===== src/rtl/cla_serial_add_ctrl_pkg.sv =====
// Shared types for the nibble-serial CLA adder controller.
// Holds the FSM encoding and the default operand width.
package cla_serial_add_ctrl_pkg;

  localparam int DEF_WIDTH = 32;

  typedef enum logic [1:0] {
    ST_IDLE = 2'd0,
    ST_RUN  = 2'd1,
    ST_DONE = 2'd2
  } state_e;

endpackage


===== src/rtl/cla_serial_add_ctrl_cla4.sv =====
// 4-bit carry-lookahead slice: sum bits plus block generate/propagate.
// The block carry-out is formed by the caller as G | P & C_in.
module cla_serial_add_ctrl_cla4 (
  input  logic [3:0] a_i,
  input  logic [3:0] b_i,
  input  logic       c_i,
  output logic [3:0] s_o,
  output logic       g_o,
  output logic       p_o
);

  logic [3:0] g;
  logic [3:0] p;
  logic [3:0] c;

  assign g = a_i & b_i;
  assign p = a_i ^ b_i;

  assign c[0] = c_i;
  assign c[1] = g[0] | (p[0] & c_i);
  assign c[2] = g[1] | (p[1] & g[0])
              | (p[1] & p[0] & c_i);
  assign c[3] = g[2] | (p[2] & g[1])
              | (p[2] & p[1] & g[0])
              | (p[2] & p[1] & p[0] & c_i);

  assign s_o = p ^ c;

  assign g_o = g[3] | (p[3] & g[2])
             | (p[3] & p[2] & g[1])
             | (p[3] & p[2] & p[1] & g[0]);
  assign p_o = &p;

endmodule


===== src/rtl/cla_serial_add_ctrl.sv =====
// Multi-cycle WIDTH-bit add/sub built from one 4-bit CLA slice,
// one nibble per cycle, LSB nibble first, start/done handshake.
module cla_serial_add_ctrl
  import cla_serial_add_ctrl_pkg::*;
#(
  parameter int WIDTH = DEF_WIDTH
) (
  input  logic             clk,
  input  logic             rst,
  input  logic             start,
  input  logic             sub,
  input  logic             c_in,
  input  logic [WIDTH-1:0] a,
  input  logic [WIDTH-1:0] b,
  output logic             busy,
  output logic             done,
  output logic [WIDTH-1:0] sum,
  output logic             c_out,
  output logic             overflow,
  output logic             zero
);

  localparam int NIBBLES = WIDTH / 4;
  localparam int CW      = $clog2(NIBBLES);
  localparam logic [CW-1:0] LAST = CW'(NIBBLES - 1);

  state_e           state_q;
  logic [CW-1:0]    cnt_q;
  logic             cy_q;
  logic             fin_q;
  logic [WIDTH-1:0] a_q;
  logic [WIDTH-1:0] b_q;
  logic [WIDTH-1:0] sum_q;
  logic             busy_q;
  logic             done_q;
  logic             cout_q;
  logic             ovf_q;
  logic             zero_q;

  logic [3:0] a_nib;
  logic [3:0] b_nib;
  logic [3:0] s_nib;
  logic       blk_g;
  logic       blk_p;
  logic       cy_d;

  assign a_nib = a_q[cnt_q*4 +: 4];
  assign b_nib = b_q[cnt_q*4 +: 4];
  assign cy_d  = blk_g | (blk_p & cy_q);

  cla_serial_add_ctrl_cla4 u_cla4 (
    .a_i (a_nib),
    .b_i (b_nib),
    .c_i (cy_q),
    .s_o (s_nib),
    .g_o (blk_g),
    .p_o (blk_p)
  );

  always_ff @(posedge clk or posedge rst) begin
    if (rst) begin
      state_q <= ST_IDLE;
      cnt_q   <= '0;
      cy_q    <= 1'b0;
      fin_q   <= 1'b0;
      a_q     <= '0;
      b_q     <= '0;
      sum_q   <= '0;
      busy_q  <= 1'b0;
      done_q  <= 1'b0;
      cout_q  <= 1'b0;
      ovf_q   <= 1'b0;
      zero_q  <= 1'b0;
    end else begin
      unique case (state_q)
        ST_IDLE, ST_DONE: begin
          done_q <= 1'b0;
          if (start) begin
            a_q     <= a;
            b_q     <= sub ? ~b : b;
            cy_q    <= sub | c_in;
            cnt_q   <= '0;
            fin_q   <= 1'b0;
            sum_q   <= '0;
            cout_q  <= 1'b0;
            ovf_q   <= 1'b0;
            zero_q  <= 1'b0;
            busy_q  <= 1'b1;
            state_q <= ST_RUN;
          end else begin
            state_q <= ST_IDLE;
          end
        end
        ST_RUN: begin
          if (!fin_q) begin
            sum_q[cnt_q*4 +: 4] <= s_nib;
            cy_q <= cy_d;
            if (cnt_q == LAST) fin_q <= 1'b1;
            else               cnt_q <= cnt_q + 1'b1;
          end else begin
            // sum is complete here, so flags see the final MSB nibble
            cout_q  <= cy_q;
            ovf_q   <= (a_q[WIDTH-1] ~^ b_q[WIDTH-1])
                     & (sum_q[WIDTH-1] ^ a_q[WIDTH-1]);
            zero_q  <= ~|sum_q;
            busy_q  <= 1'b0;
            done_q  <= 1'b1;
            state_q <= ST_DONE;
          end
        end
        default: state_q <= ST_IDLE;
      endcase
    end
  end

  assign busy     = busy_q;
  assign done     = done_q;
  assign sum      = sum_q;
  assign c_out    = cout_q;
  assign overflow = ovf_q;
  assign zero     = zero_q;

endmodule


===== config.mk =====
export PLATFORM = ihp-sg13g2
export DESIGN_NAME = cla_serial_add_ctrl
export DESIGN_NICKNAME = d
export VERILOG_FILES = /design/src/rtl/cla_serial_add_ctrl_pkg.sv /design/src/rtl/cla_serial_add_ctrl_cla4.sv /design/src/rtl/cla_serial_add_ctrl.sv
export SDC_FILE = /design/constraint.sdc
export NUM_CORES = 1
export LEC_CHECK = 0
export ABC_CLOCK_PERIOD_IN_PS = 2900
export BUFFER_PORTS_ARGS = -buffer_cell sg13g2_buf_4
export CELL_PAD_IN_SITES_DETAIL_PLACEMENT = 0
export CELL_PAD_IN_SITES_GLOBAL_PLACEMENT = 2
export CORE_ASPECT_RATIO = 0.8
export CORE_MARGIN = 20
export CORE_UTILIZATION = 35
export CTS_CLUSTER_SIZE = 7
export DETAILED_ROUTE_END_ITERATION = 10
export PLACE_DENSITY = 0.86
export SETUP_SLACK_MARGIN = 0.02
export SKIP_LAST_GASP = 1
export SYNTH_ARGS = -nofsm -noshare
export SYNTH_HDL_FRONTEND = slang
export SYNTH_SLANG_ARGS = --single-unit

===== constraint.sdc =====
create_clock -name clk -period 2.9 [get_ports clk]
set_clock_uncertainty 0.05 [all_clocks]
set_input_delay 0.29 -clock clk [delete_from_list [all_inputs] [get_ports clk]]
set_output_delay 0.29 -clock clk [all_outputs]
set_load 0.005 [all_outputs]

==> flow_results.org, run 1 <==
** Finish
- Measured on the finished design, the core utilization comes to 44.3%.
- The number of antenna diodes in the final layout is 0.
- The post-route netlist has 20.0% of its cells at a drive strength greater than 1.
- Net count reported at finish :: 721
- Compared with the post-synthesis result, the final layout area differs by 23.3%.
- After the flow finishes, the layout carries non-filler instances totaling 654.

** Synthesis
- Distinct cell type count after synthesis :: 34
- Among all cell types in the netlist, the one instantiated most often is dfrbpq_1.
- Sequential element share of the synthesized area :: 53.0%
- Mapped Area :: 9970 µm²
- Synthesis inferred 108 register bits.
- The average instance in the mapped netlist occupies 19.7 µm².
- Flip-flop cell with the highest count after synthesis :: dfrbpq_1
- Yosys warning total :: 1
- Counting instances in the post-synthesis netlist gives the leading cell types as dfrbpq_1, o21ai_1, nand2_1.
- Cells after Synth :: 507
- The number of nets handed over by synthesis was 576.
- Top area cells in the synthesized netlist :: dfrbpq_1, mux2_1, o21ai_1, xnor2_1, mux4_1
- Summed over all instances, the cell type with the most area after synthesis is dfrbpq_1.
- In this run the biggest area consumer among cell types represents 53.0% of the synthesized area.

** Timing
- The number of failing hold endpoints at the final stage is 0.
- Setup repair after global routing left no endpoint under its margin.
- At the pin with the least slew margin, the transition time is 488 ps.
- Pins over their fanout limit :: 1
- The tightest hold path in the finished design has a slack of 128 ps.
- Clock period minus worst slack :: 2120 ps
- Headroom to the max-slew limit :: 80.5%
- Number of max-slew violations in the final report :: 0
- Finish-stage setup viols :: 0
- Derived from the worst setup path, the maximum achievable clock frequency is 472 MHz.
- After layout, the worst path uses 73.1% of the clock period.
- Total Negative Setup Slacks :: 0 ps

** Clocking
- The H-tree was split into 4 levels.
- Once the clock tree was built, the setup fixing pass inserted 0 buffers.
- TritonCTS built the clock tree.
- In this run the clock root is driven by a buf_8.
- Gates resized during post-CTS repair numbered 0.
- Counting the buffers created by CTS gives 17.
- CTS sink count :: 108
- Clock-pin slew on the worst setup and hold paths :: 30 ps
- Latest clock arrival within the worst-skew pair :: 300 ps
- CTS hold repair buffers :: 0
- In this run the deepest clock path goes through 2 buffers.

** Floorplan
- Starting Density :: 36.0%
- Die W :: 229 µm
- Height of the die :: 191 µm
- The core region is 27700 µm².
- Placement Rows :: 39
- The die covers 43700 µm².
- Tap insertion was completed with 0 tapcells.
- For this design the top-level I/O count stands at 106.

** Worst hold path
- Class of the tightest hold or removal check :: primary input to register

** Place
- Placed cell count :: 633
- At the end of routability-driven placement, the weighted congestion stood at 0.525.
- Count of port buffers added during placement :: 105
- The wire-length estimate of the detail-placed layout is 16800 µm.

** Pwr
- For this design the static power due to leakage is 1060 nW.
- Summing internal, switching and leakage power gives 6.98 mW.
- For this design the ratio of total power to cell area is 568 nW/µm².
- Worst IR Drop VDD :: 0.00685 V

** Run status
- The final reports fail on max-fanout violations.
- The run finished, with violations left.

** Routing
- Final antenna-violating net count :: 0
- Post-detailed-route DRC marker count :: 0
- The routed layout has 4081 vias.
- Routed length per instance :: 31.7 µm
- Drt first-iter violations :: 212
- TritonRoute pass-1 iters :: 4
- The routed design has 20700 µm of wire.
- Using the TritonRoute via totals, the vias-per-cell ratio works out to 6.24.

** Global routing
- The first global-routing pass estimated 31900 µm of wire.
- GRT Total Usage :: 6.44%
- Number of antenna violations at the first check in global routing :: 0
- Entering global routing, the biggest net connects 17 pins.
- Gr ovfl total :: 0
- Vias in the first global route :: 4533

** Setup path
- The worst setup path is captured at a register.
- Crit path DAT :: 2230 ps
- Kind of start point of the critical path :: register
- Critical path class :: register to register
- Worst EP required :: 3010 ps
- In this run the worst path has a maximum fanout of 8.

** Flow run
- Max-cap violations :: 0
## critical path, stage by stage, from the launching register on
cell and delay, ps:
dfrbpq_1 190, buf_1 180, buf_1 230, inv_2 160, mux2_1 180, nand4_1 190, xnor2_1 150, a21oi_1 100
xor2_1 400, o21ai_1 160
## registers in the layout, summed over array words and instances (netlist names), 2 cells and up
| register | cells |
|---|---|
| state_q | 2 |
| sum | 32 |
| cnt_q | 3 |
| b_q | 32 |
| a_q | 32 |
## layout by cell type (no fill, tap or decap), types with 8 or more instances in the layout
cell / n
buf_1: 52
nand2_1: 53
and2_1: 12
o21ai_1: 68
mux4_1: 14
nand3_1: 25
dfrbpq_1: 108
a21oi_1: 11
xnor2_1: 40
inv_1: 19
nor2_1: 16
nor4_1: 10
mux2_1: 44
nand2b_1: 8
buf_4: 105
buf_16: 16
## final timing paths
kind | startpoint | slack (ps) | depth (start not counted) | endpoint
min in group asynchronous | rst | 370 | 3 | sum[19]
max in group asynchronous | rst | 1830 | 5 | a_q[22]
hold / removal | a[21] | 130 | 3 | a_q[21]
hold reg to reg | b_q[29] | 230 | 2 | b_q[29]
setup / recovery | cnt_q[1] | 780 | 9 | sum[29]
setup reg to reg | cnt_q[1] | 780 | 9 | sum[29]
## where the power goes
part | internal, mW | switching [mW]
clock | 0.830 | 0.421
combinational | 1.17 | 1.34
sequential | 2.91 | 0.310
total | 4.91 | 2.08
## per-stage QoR
stage	setup slack (ps)	cell area, µm²
6_report	780	12300
5_1_grt	570	12300
4_1_cts	741	12300
3_5_place_dp	775	11500
3_3_place_gp	850	11500
2_1_floorplan	497	9970
## cell families after synthesis
family | count (synthesis) | share of synthesized area, %
buf+inv | 48 | 4.51
mux | 59 | 13.6
xor+xnor | 47 | 6.84
simple gates | 153 | 13.2
flops | 108 | 53.0
compound gates | 92 | 8.80
## area by class of cell
type | instances | area (µm²)
fill | 1631 | 15400
clock buffer | 17 | 749
inverter | 16 | 88.9
sequential | 108 | 5290
timing repair buffer | 158 | 1910
multi-input combinational | 351 | 4230
clock inverter | 4 | 21.8
## metal layers
| metal | part of all wire, % | wire (µm) | GRT usage (%) | vias to the layer above |
|---|---|---|---|---|
| Metal1 | - | - | - | 2160 |
| Metal2 | 49 | 10100 | 14.3 | 1895 |
| Metal3 | 50 | 10400 | 11.6 | 26 |
| Metal4 | 0.71 | 146 | 0.0605 | 0 |
| Metal5 | 0 | 0 | 0 | - |
Power figures use the tool's default switching activity.
==> run 2: changes to the inputs <==
--- a/config.mk
+++ b/config.mk
@@ -5,16 +5,17 @@
 export SDC_FILE = /design/constraint.sdc
 export NUM_CORES = 1
 export LEC_CHECK = 0
-export ABC_CLOCK_PERIOD_IN_PS = 2900
+export ABC_AREA = 1
+export ABC_CLOCK_PERIOD_IN_PS = 1800
 export BUFFER_PORTS_ARGS = -buffer_cell sg13g2_buf_4
 export CELL_PAD_IN_SITES_DETAIL_PLACEMENT = 0
 export CELL_PAD_IN_SITES_GLOBAL_PLACEMENT = 2
 export CORE_ASPECT_RATIO = 0.8
 export CORE_MARGIN = 20
-export CORE_UTILIZATION = 35
+export CORE_UTILIZATION = 34
 export CTS_CLUSTER_SIZE = 7
 export DETAILED_ROUTE_END_ITERATION = 10
-export PLACE_DENSITY = 0.86
+export PLACE_DENSITY = 0.89
 export SETUP_SLACK_MARGIN = 0.02
 export SKIP_LAST_GASP = 1
 export SYNTH_ARGS = -nofsm -noshare
==> constraint.sdc (replaced) <==
create_clock -name clk -period 1.8 [get_ports clk]
set_clock_uncertainty 0.05 [all_clocks]
set_input_delay 0.18 -clock clk [delete_from_list [all_inputs] [get_ports clk]]
set_output_delay 0.18 -clock clk [all_outputs]
set_load 0.005 [all_outputs]
==> flow_results.org, run 2 <==
** Finish
- The count of antenna diodes in the layout is 0 (unchanged).
- The fraction of layout cells with a size suffix above 1 was 21.5% (+1.5 points).
- The number of filler instances in the final layout is 1630 (-0.061%).
- Area occupied by registers :: 5290 µm² (about the same)
- Leading cell types in the layout, fill and taps excluded :: dfrbpq_1, buf_4, nand2_1
- Net count reported at finish :: 843 (+17%)
- The area of the multi-input gates came to 3880 µm² (-8.2%).
- The area growth from synthesis to layout is 31.6%.

** Global routing
- Vias in the first global route :: 4833 (+6.6%)
- The global-route wire length before repair is 33200 µm (+4.3%).
- Number of antenna violations at the first check in global routing :: 0 (unchanged)
- Maximum number of pins on one net before global-route repair :: 17 (unchanged)
- The total routing usage reported by global routing was 6.70% (+0.26 points).
- The sum of overflow across all layers after global routing came to 0 (unchanged).

** Synthesis
- Post-synth top area cell :: dfrbpq_1
- By area the synthesized netlist is led by dfrbpq_1, nand2_1, mux2_1, xnor2_1, a21oi_1.
- Mapped Area :: 9830 µm² (-1.4%)
- The net count after synthesis was 636 (+10%).
- By count the netlist is led by dfrbpq_1, nand2_1, nor2_1.
- The average cell area after synthesis came to 17.3 µm² (-12%).
- Most frequently used cell type in the post-synthesis netlist :: dfrbpq_1
- Flip-flop cell with the highest count after synthesis :: dfrbpq_1
- The number of different library cells in the post-synthesis netlist came to 33 (-2.9%).
- Post-synthesis register bit count :: 108 (unchanged)
- Yosys warning total :: 1 (unchanged)
- Cells after Synth :: 567 (+12%)
- The area share of the leading cell type in the synthesized netlist is 53.8% (+0.76 points).
- Sequential element share of the synthesized area :: 53.8% (+0.76 points)

** Run status
- The checks that failed: max-fanout violations.
- Outcome :: finished, violations left

** Routing
- The number of detailed-route iterations in the first pass is 5 (+1).
- Drt first-iter violations :: 145 (-32%)
- The average detailed-routed wire length per instance was 28.7 µm (-9.2%).
- The overall routed net length came to 22300 µm (+7.7%).
- The count of unresolved DRC violations after routing was 0 (unchanged).
- The total vias in the final route was 4481 (+9.8%).
- The post-route antenna net violation count is 0 (unchanged).
- The number of vias per cell is 5.77 (-7.5%).

** Floorplan
- Starting Density :: 35.2% (-0.78 points)
- Tapcell Cnt :: 0 (unchanged)
- The die outline area came to 44200 µm² (+1.2%).
- The number of core rows is 39 (unchanged).
- The total core area was 28000 µm² (+0.77%).
- The die width was 230 µm (+0.61%).
- I/O Pins :: 106 (unchanged)
- The vertical die dimension is 192 µm (+0.58%).

** Timing
- Pins over their fanout limit :: 1 (unchanged)
- Clock period minus worst slack :: 1760 ps (-356 ps)
- Total Negative Setup Slacks :: 0 ps (unchanged)
- The worst hold slack is 38.6 ps (-88.9 ps).
- Headroom to the max-slew limit :: 88.9% (+8.3 points)
- Fmax :: 567 MHz (+20%)
- Share of the clock period used by the worst path after layout :: 98.0% (+25 points)
- Setup slack of the critical path after layout :: 35.6 ps (-744 ps)
- The total count of max-transition violations in the final report was 0 (unchanged).
- The slew at the pin closest to its max-slew limit is 279 ps (-209 ps).
- Final-report hold violation count :: 0 (unchanged)
- Finish-stage setup viols :: 0 (unchanged)

** Setup path
- Worst setup path startpoint :: cnt_q[1]
- The worst register-to-register path ends at sum[6].
- Kind of start point of the critical path :: register
- The critical path is of the register to register type.
- Worst Reg2Reg Path Length in Cells :: 15 (+6)
- The worst setup path is captured at a register.
- The maximum fanout count along the critical path came to 7 (-1).
- Reg2Reg Setup Slack :: 40 ps (-740 ps)
- Startpoint of the worst-slack reg-to-reg timing path :: cnt_q[1]
- The required time at the worst-slack endpoint is 1920 ps (-1090 ps).
- Crit path DAT :: 1880 ps (-350 ps)

** Clocking
- H-Tree Depth :: 4 (unchanged)
- TritonCTS built the clock tree.
- The CTS sink count is 108 (unchanged).
- The cell sitting at the root of the clock tree is a buf_8.
- Number of clock buffers inserted by TritonCTS :: 17 (unchanged)
- The maximum buffer depth of the clock tree came to 2 (unchanged).
- The clock transition at the registers of the reported paths was 30 ps (about the same).
- Latest clock arrival within the worst-skew pair :: 300 ps (about the same)

** Pwr
- Power density over the cells :: 866 nW/µm² (+52%)
- The highest ir drop seen on vdd was 0.0198 V (+190%).
- Standby leakage power :: 1040 nW (-1.6%)
- Design Power :: 11.2 mW (+60%)

** Worst hold path
- The worst hold path depth came to 2 (-1).
- In this run the most critical hold path is launched from a[11].
- The min-delay analysis places its worst path in the category primary input to register.
- The path with the worst hold slack has its endpoint at a_q[11].

** Place
- Count of port buffers added during placement :: 105 (unchanged)
- The worst slack at placement was -98.1 ps (-873 ps).
- The final RePlAce weighted congestion is 0.517 (-1.6%).
- Detailed-placement wirelength estimate :: 17800 µm (+6.1%)

** Flow run
- Max-cap violations :: 0 (unchanged)
run 2: changes by cell type after synthesis, moves of 14 or more:
cell	before	now
nor2_1	16	53
inv_1	15	44
mux4_1	14	0
a21oi_1	11	50
o21ai_1	68	34
nand2_1	53	78
run 2: layout make-up:
| cell class | count | share of cell area [%] |
|---|---|---|
| multi-input cells | 381 | 30.0 |
| clock buffers | 17 | 5.79 |
| flip-flops and latches | 108 | 40.9 |
| repair buffers | 215 | 20.6 |
| clock inverters | 4 | 0.168 |
| inverters | 51 | 2.45 |
run 2: how the worst max path moves through the flow:
stage | to | depth (start not counted) | slack [ps]
after floorplan | sum[6] | 13 | 300
after global placement | sum[22] | 12 | -8
after detailed placement | sum[6] | 12 | -100
after CTS | sum[13] | 12 | 40
after global routing | sum[6] | 15 | -40
final | sum[6] | 15 | 40
run 2: what timing repair did:
item,CTS,global route
setup buffers,1,16
pin swaps,0,12
gates resized for setup,1,17
hold buffers,1,30
setup endpoints to repair,12,28
hold endpoints to repair,1,30
run 2: cells by family after synthesis:
logic type      share of synthesized area, %
buf+inv                                 6.96
mux                                     5.72
xor+xnor                                5.46
simple gates                            17.1
flops                                   53.8
compound gates                          10.9
run 2: per-stage QoR:
stage          cell area, µm²  utilization, %  std cells
2_1_floorplan            9830               -        567
3_3_place_gp            11500            41.0        707
3_5_place_dp            11500            41.0        707
4_1_cts                 12300            43.9        730
5_1_grt                 12900            46.3        776
6_report                12900            46.3        776
run 2: worst max-delay path, cell delays in order, from the launching register on:
cell and delay, ps:
dfrbpq_2 230, inv_4 50, nor2_2 180, inv_4 70
buf_1 80, o21ai_1 110, nor2b_1 60, a21oi_2 90
nor2_1 70, o21ai_1 170, xor2_1 160, buf_4 140
inv_4 40, nor2_2 50, nand2_1 50, o21ai_1 50
run 2: layer usage:
| layer | track usage [%] | vias to the layer above | routed length, µm |
|---|---|---|---|
| Metal3 | 12.0 | 30 | 10800 |
| Metal1 | - | 2383 | - |
| Metal5 | 0 | - | 24 |
| Metal4 | 0 | 2 | 156 |
| Metal2 | 15.1 | 2066 | 11300 |
run 2: power by group:
part	switching (mW)	total, mW	internal, mW
Sequential	0.504	5.16	4.65
Clock	0.671	2.01	1.34
Combinational	2.22	4.04	1.82
Total	3.40	11.2	7.81
==> run 3: changes to the inputs <==
--- a/config.mk
+++ b/config.mk
@@ -13,11 +13,13 @@
 export CORE_ASPECT_RATIO = 0.8
 export CORE_MARGIN = 20
 export CORE_UTILIZATION = 34
-export CTS_CLUSTER_SIZE = 7
+export CTS_BUF_LIST = sg13g2_buf_8
+export CTS_CLUSTER_SIZE = 4
 export DETAILED_ROUTE_END_ITERATION = 10
 export PLACE_DENSITY = 0.89
 export SETUP_SLACK_MARGIN = 0.02
 export SKIP_LAST_GASP = 1
+export SLEW_MARGIN = 20
 export SYNTH_ARGS = -nofsm -noshare
 export SYNTH_HDL_FRONTEND = slang
 export SYNTH_SLANG_ARGS = --single-unit
==> flow_results.org, run 3 (synthesis results as in run 2) <==
** Setup path
- Kind of start point of the critical path :: register
- Reg2Reg Setup Slack :: 50 ps (+20 ps)
- Largest fanout on the critical path :: 8 (+1)
- Worst Setup End Kind :: register
- Terminus of the critical flop-to-flop path :: sum[6]
- Startpoint of the worst-slack reg-to-reg timing path :: cnt_q[1]
- The worst setup path is of the register to register kind.
- Worst setup path startpoint :: cnt_q[1]
- Endpoint of the worst setup timing path :: sum[6]
- Worst EP required :: 1850 ps (-70 ps)
- The number of cells traversed by the worst register-to-register path is 15 (unchanged).
- Crit path DAT :: 1800 ps (-80 ps)

** Finish
- Post-Layout Inst Area :: 12100 µm² (-6.7%)
- Number of non-filler instances in the completed layout :: 743 (-4.3%)
- Final antenna diode count :: 0 (unchanged)
- Leading cell types in the layout, fill and taps excluded :: dfrbpq_1, buf_4, nand2_1
- Fraction of layout cells with a size suffix above 1 :: 22.7% (+1.2 points)
- Net count reported at finish :: 810 (-3.9%)
- Layout Area Growth over Synthesis :: 22.8%
- Final-layout fill cell count :: 1705 (+4.6%)

** Clocking
- The CTS sink count came to 108 (unchanged).
- Clock tree synthesis selected as its root buffer the cell buf_8.
- TritonCTS built the clock tree.
- Clock-pin slew on the worst setup and hold paths :: 30 ps (about the same)
- Latest clock arrival within the worst-skew pair :: 230 ps (-70 ps)
- The total number of H-tree levels was 4 (unchanged).
- The number of buffers created by CTS is 17 (unchanged).
- Maximum number of buffers from clock root to sink :: 2 (unchanged)

** Routing
- The post-route antenna net violation count is 0 (unchanged).
- Final routed wirelength across all metal layers :: 21800 µm (-2.2%)
- Drt first-iter violations :: 150 (+3.4%)
- Routed length on Metal4 :: 401 µm (+160%)
- Drt via density :: 5.92 (+2.5%)
- The total vias in the final route came to 4398 (-1.9%).
- DRT Metal2 WL :: 10600 µm (-6.2%)
- The average detailed-routed wire length per instance was 29.4 µm (+2.1%).
- Routed wl Metal3 :: 10800 µm (-0.14%)
- The count of unresolved DRC violations after routing came to 0 (unchanged).
- The number of detailed-route iterations in the first pass came to 4 (-1).

** Pwr
- The highest ir drop seen on vdd came to 0.0159 V (-20%).
- The power per unit of standard cell area is 862 nW/µm² (-0.44%).
- Standby leakage power :: 1070 nW (+2.7%)

** Floorplan
- The number of core rows was 39 (unchanged).
- The vertical die dimension is 192 µm (unchanged).
- Starting Density :: 35.2% (unchanged)
- The die width was 230 µm (unchanged).
- The number of tapcells came to 0 (unchanged).
- Full die area :: 44200 µm² (unchanged)
- Core area :: 28000 µm² (unchanged)
- I/O Pins :: 106 (unchanged)

** Place
- The final RePlAce weighted congestion is 0.517 (unchanged).
- Detailed-placement wirelength estimate :: 17800 µm (unchanged)
- Placed cell count :: 707 (unchanged)
- Count of port buffers added during placement :: 105 (unchanged)
- The area after detailed placement is 11500 µm² (unchanged).

** Global routing
- Global-route wire length before repair :: 33000 µm (-0.74%)
- The total routing usage reported by global routing came to 6.65% (-0.051 points).
- Maximum number of pins on one net before global-route repair :: 17 (unchanged)
- The initial antenna violation count is 0 (unchanged).
- The sum of overflow across all layers after global routing came to 0 (unchanged).
- Vias in the first global route :: 4820 (-0.27%)

** Timing
- RSZ-0062 raised after global routing :: yes
- Transition time at the pin with the least slew margin :: 294 ps (+15.1 ps)
- Total Negative Setup Slacks :: 0 ps (unchanged)
- Clock period minus worst slack :: 1750 ps (-16.7 ps)
- The number of max-fanout violations in the final report came to 1 (unchanged).
- The total count of max-transition violations in the final report is 0 (unchanged).
- The worst max-slew margin expressed relative to the limit came to 88.3% (-0.60 points).
- The portion of the clock cycle consumed by the worst path in the final layout was 97.1% (-0.93 points).
- Fmax :: 572 MHz (+0.95%)
- Final-report hold violation count :: 0 (unchanged)
- Finish-stage setup viols :: 0 (unchanged)

** Flow run
- Max-cap violations :: 0 (unchanged)

** Worst hold path
- Class of the tightest hold or removal check :: primary input to register

** Run status
- Outcome :: finished, violations left
- Failing checks :: max-fanout violations
[run 3: layer usage]
| metal | share of wire (%) | global-route usage, % | vias up |
|---|---|---|---|
| Metal5 | 0 | 0 | - |
| Metal4 | 1.8 | 0.0199 | 0 |
| Metal3 | 49 | 12.1 | 66 |
| Metal2 | 49 | 14.7 | 2017 |
| Metal1 | - | - | 2315 |
[run 3: where the power goes]
group          switching [mW]  internal, mW  total [mW]
Combinational            2.20          1.80        4.00
Sequential              0.508          4.65        5.16
Clock                   0.559         0.695        1.26
[run 3: worst min-delay path by stage]
stage          startpoint      end  slack, ps  cells after the start
2_1_floorplan     a_q[25]  a_q[25]        220                      2
3_3_place_gp      b_q[30]  b_q[30]        250                      2
3_5_place_dp        c_out    c_out        240                      2
4_1_cts              a[6]   a_q[6]         60                      2
5_1_grt             a[19]  a_q[19]         60                      2
6_report            a[25]  a_q[25]         90                      3
[run 3: final cells by class]
class	count	area, µm²	share of cell area, %
timing repair buffer	182	2150	17.8
clock buffer	17	401	3.32
multi-input combinational	381	3890	32.2
inverter	51	318	2.63
sequential	108	5290	43.8
clock inverter	4	21.8	0.180
[run 3: critical path, stage by stage, from the launching register on]
cell and delay (ps):
dfrbpq_2 230, inv_4 50, nor2_2 180, inv_4 70, buf_1 80, o21ai_1 110
nor2b_1 60, a21oi_2 90, nor2_2 60, o21ai_1 150, xor2_1 150, buf_4 130
inv_4 40, nor2_2 60, nand2_2 50, o21ai_1 50
[run 3: repair_timing]
item                                   4_1_cts  5_1_grt
resized for setup                            1       19
endpoints found under the hold margin        0        0
setup endpoints to repair                   12       32
hold buffers                                 0        0
setup buffers                                1       14
pin swaps                                    0       14
[run 3: through the flow]
step | util [%] | power, mW | hold WS [ps] | worst slack [ps]
finish | 43.2 | 10.4 | 85.0 | 52.3
floorplan | - | 7.49 | 221 | 302
global route | 43.2 | 11.1 | 57.9 | -42.2
CTS | 42.6 | 10.1 | 63.1 | 35.2
global placement | 41.0 | 8.76 | 248 | -8.47
detailed placement | 41.0 | 8.81 | 243 | -98.1
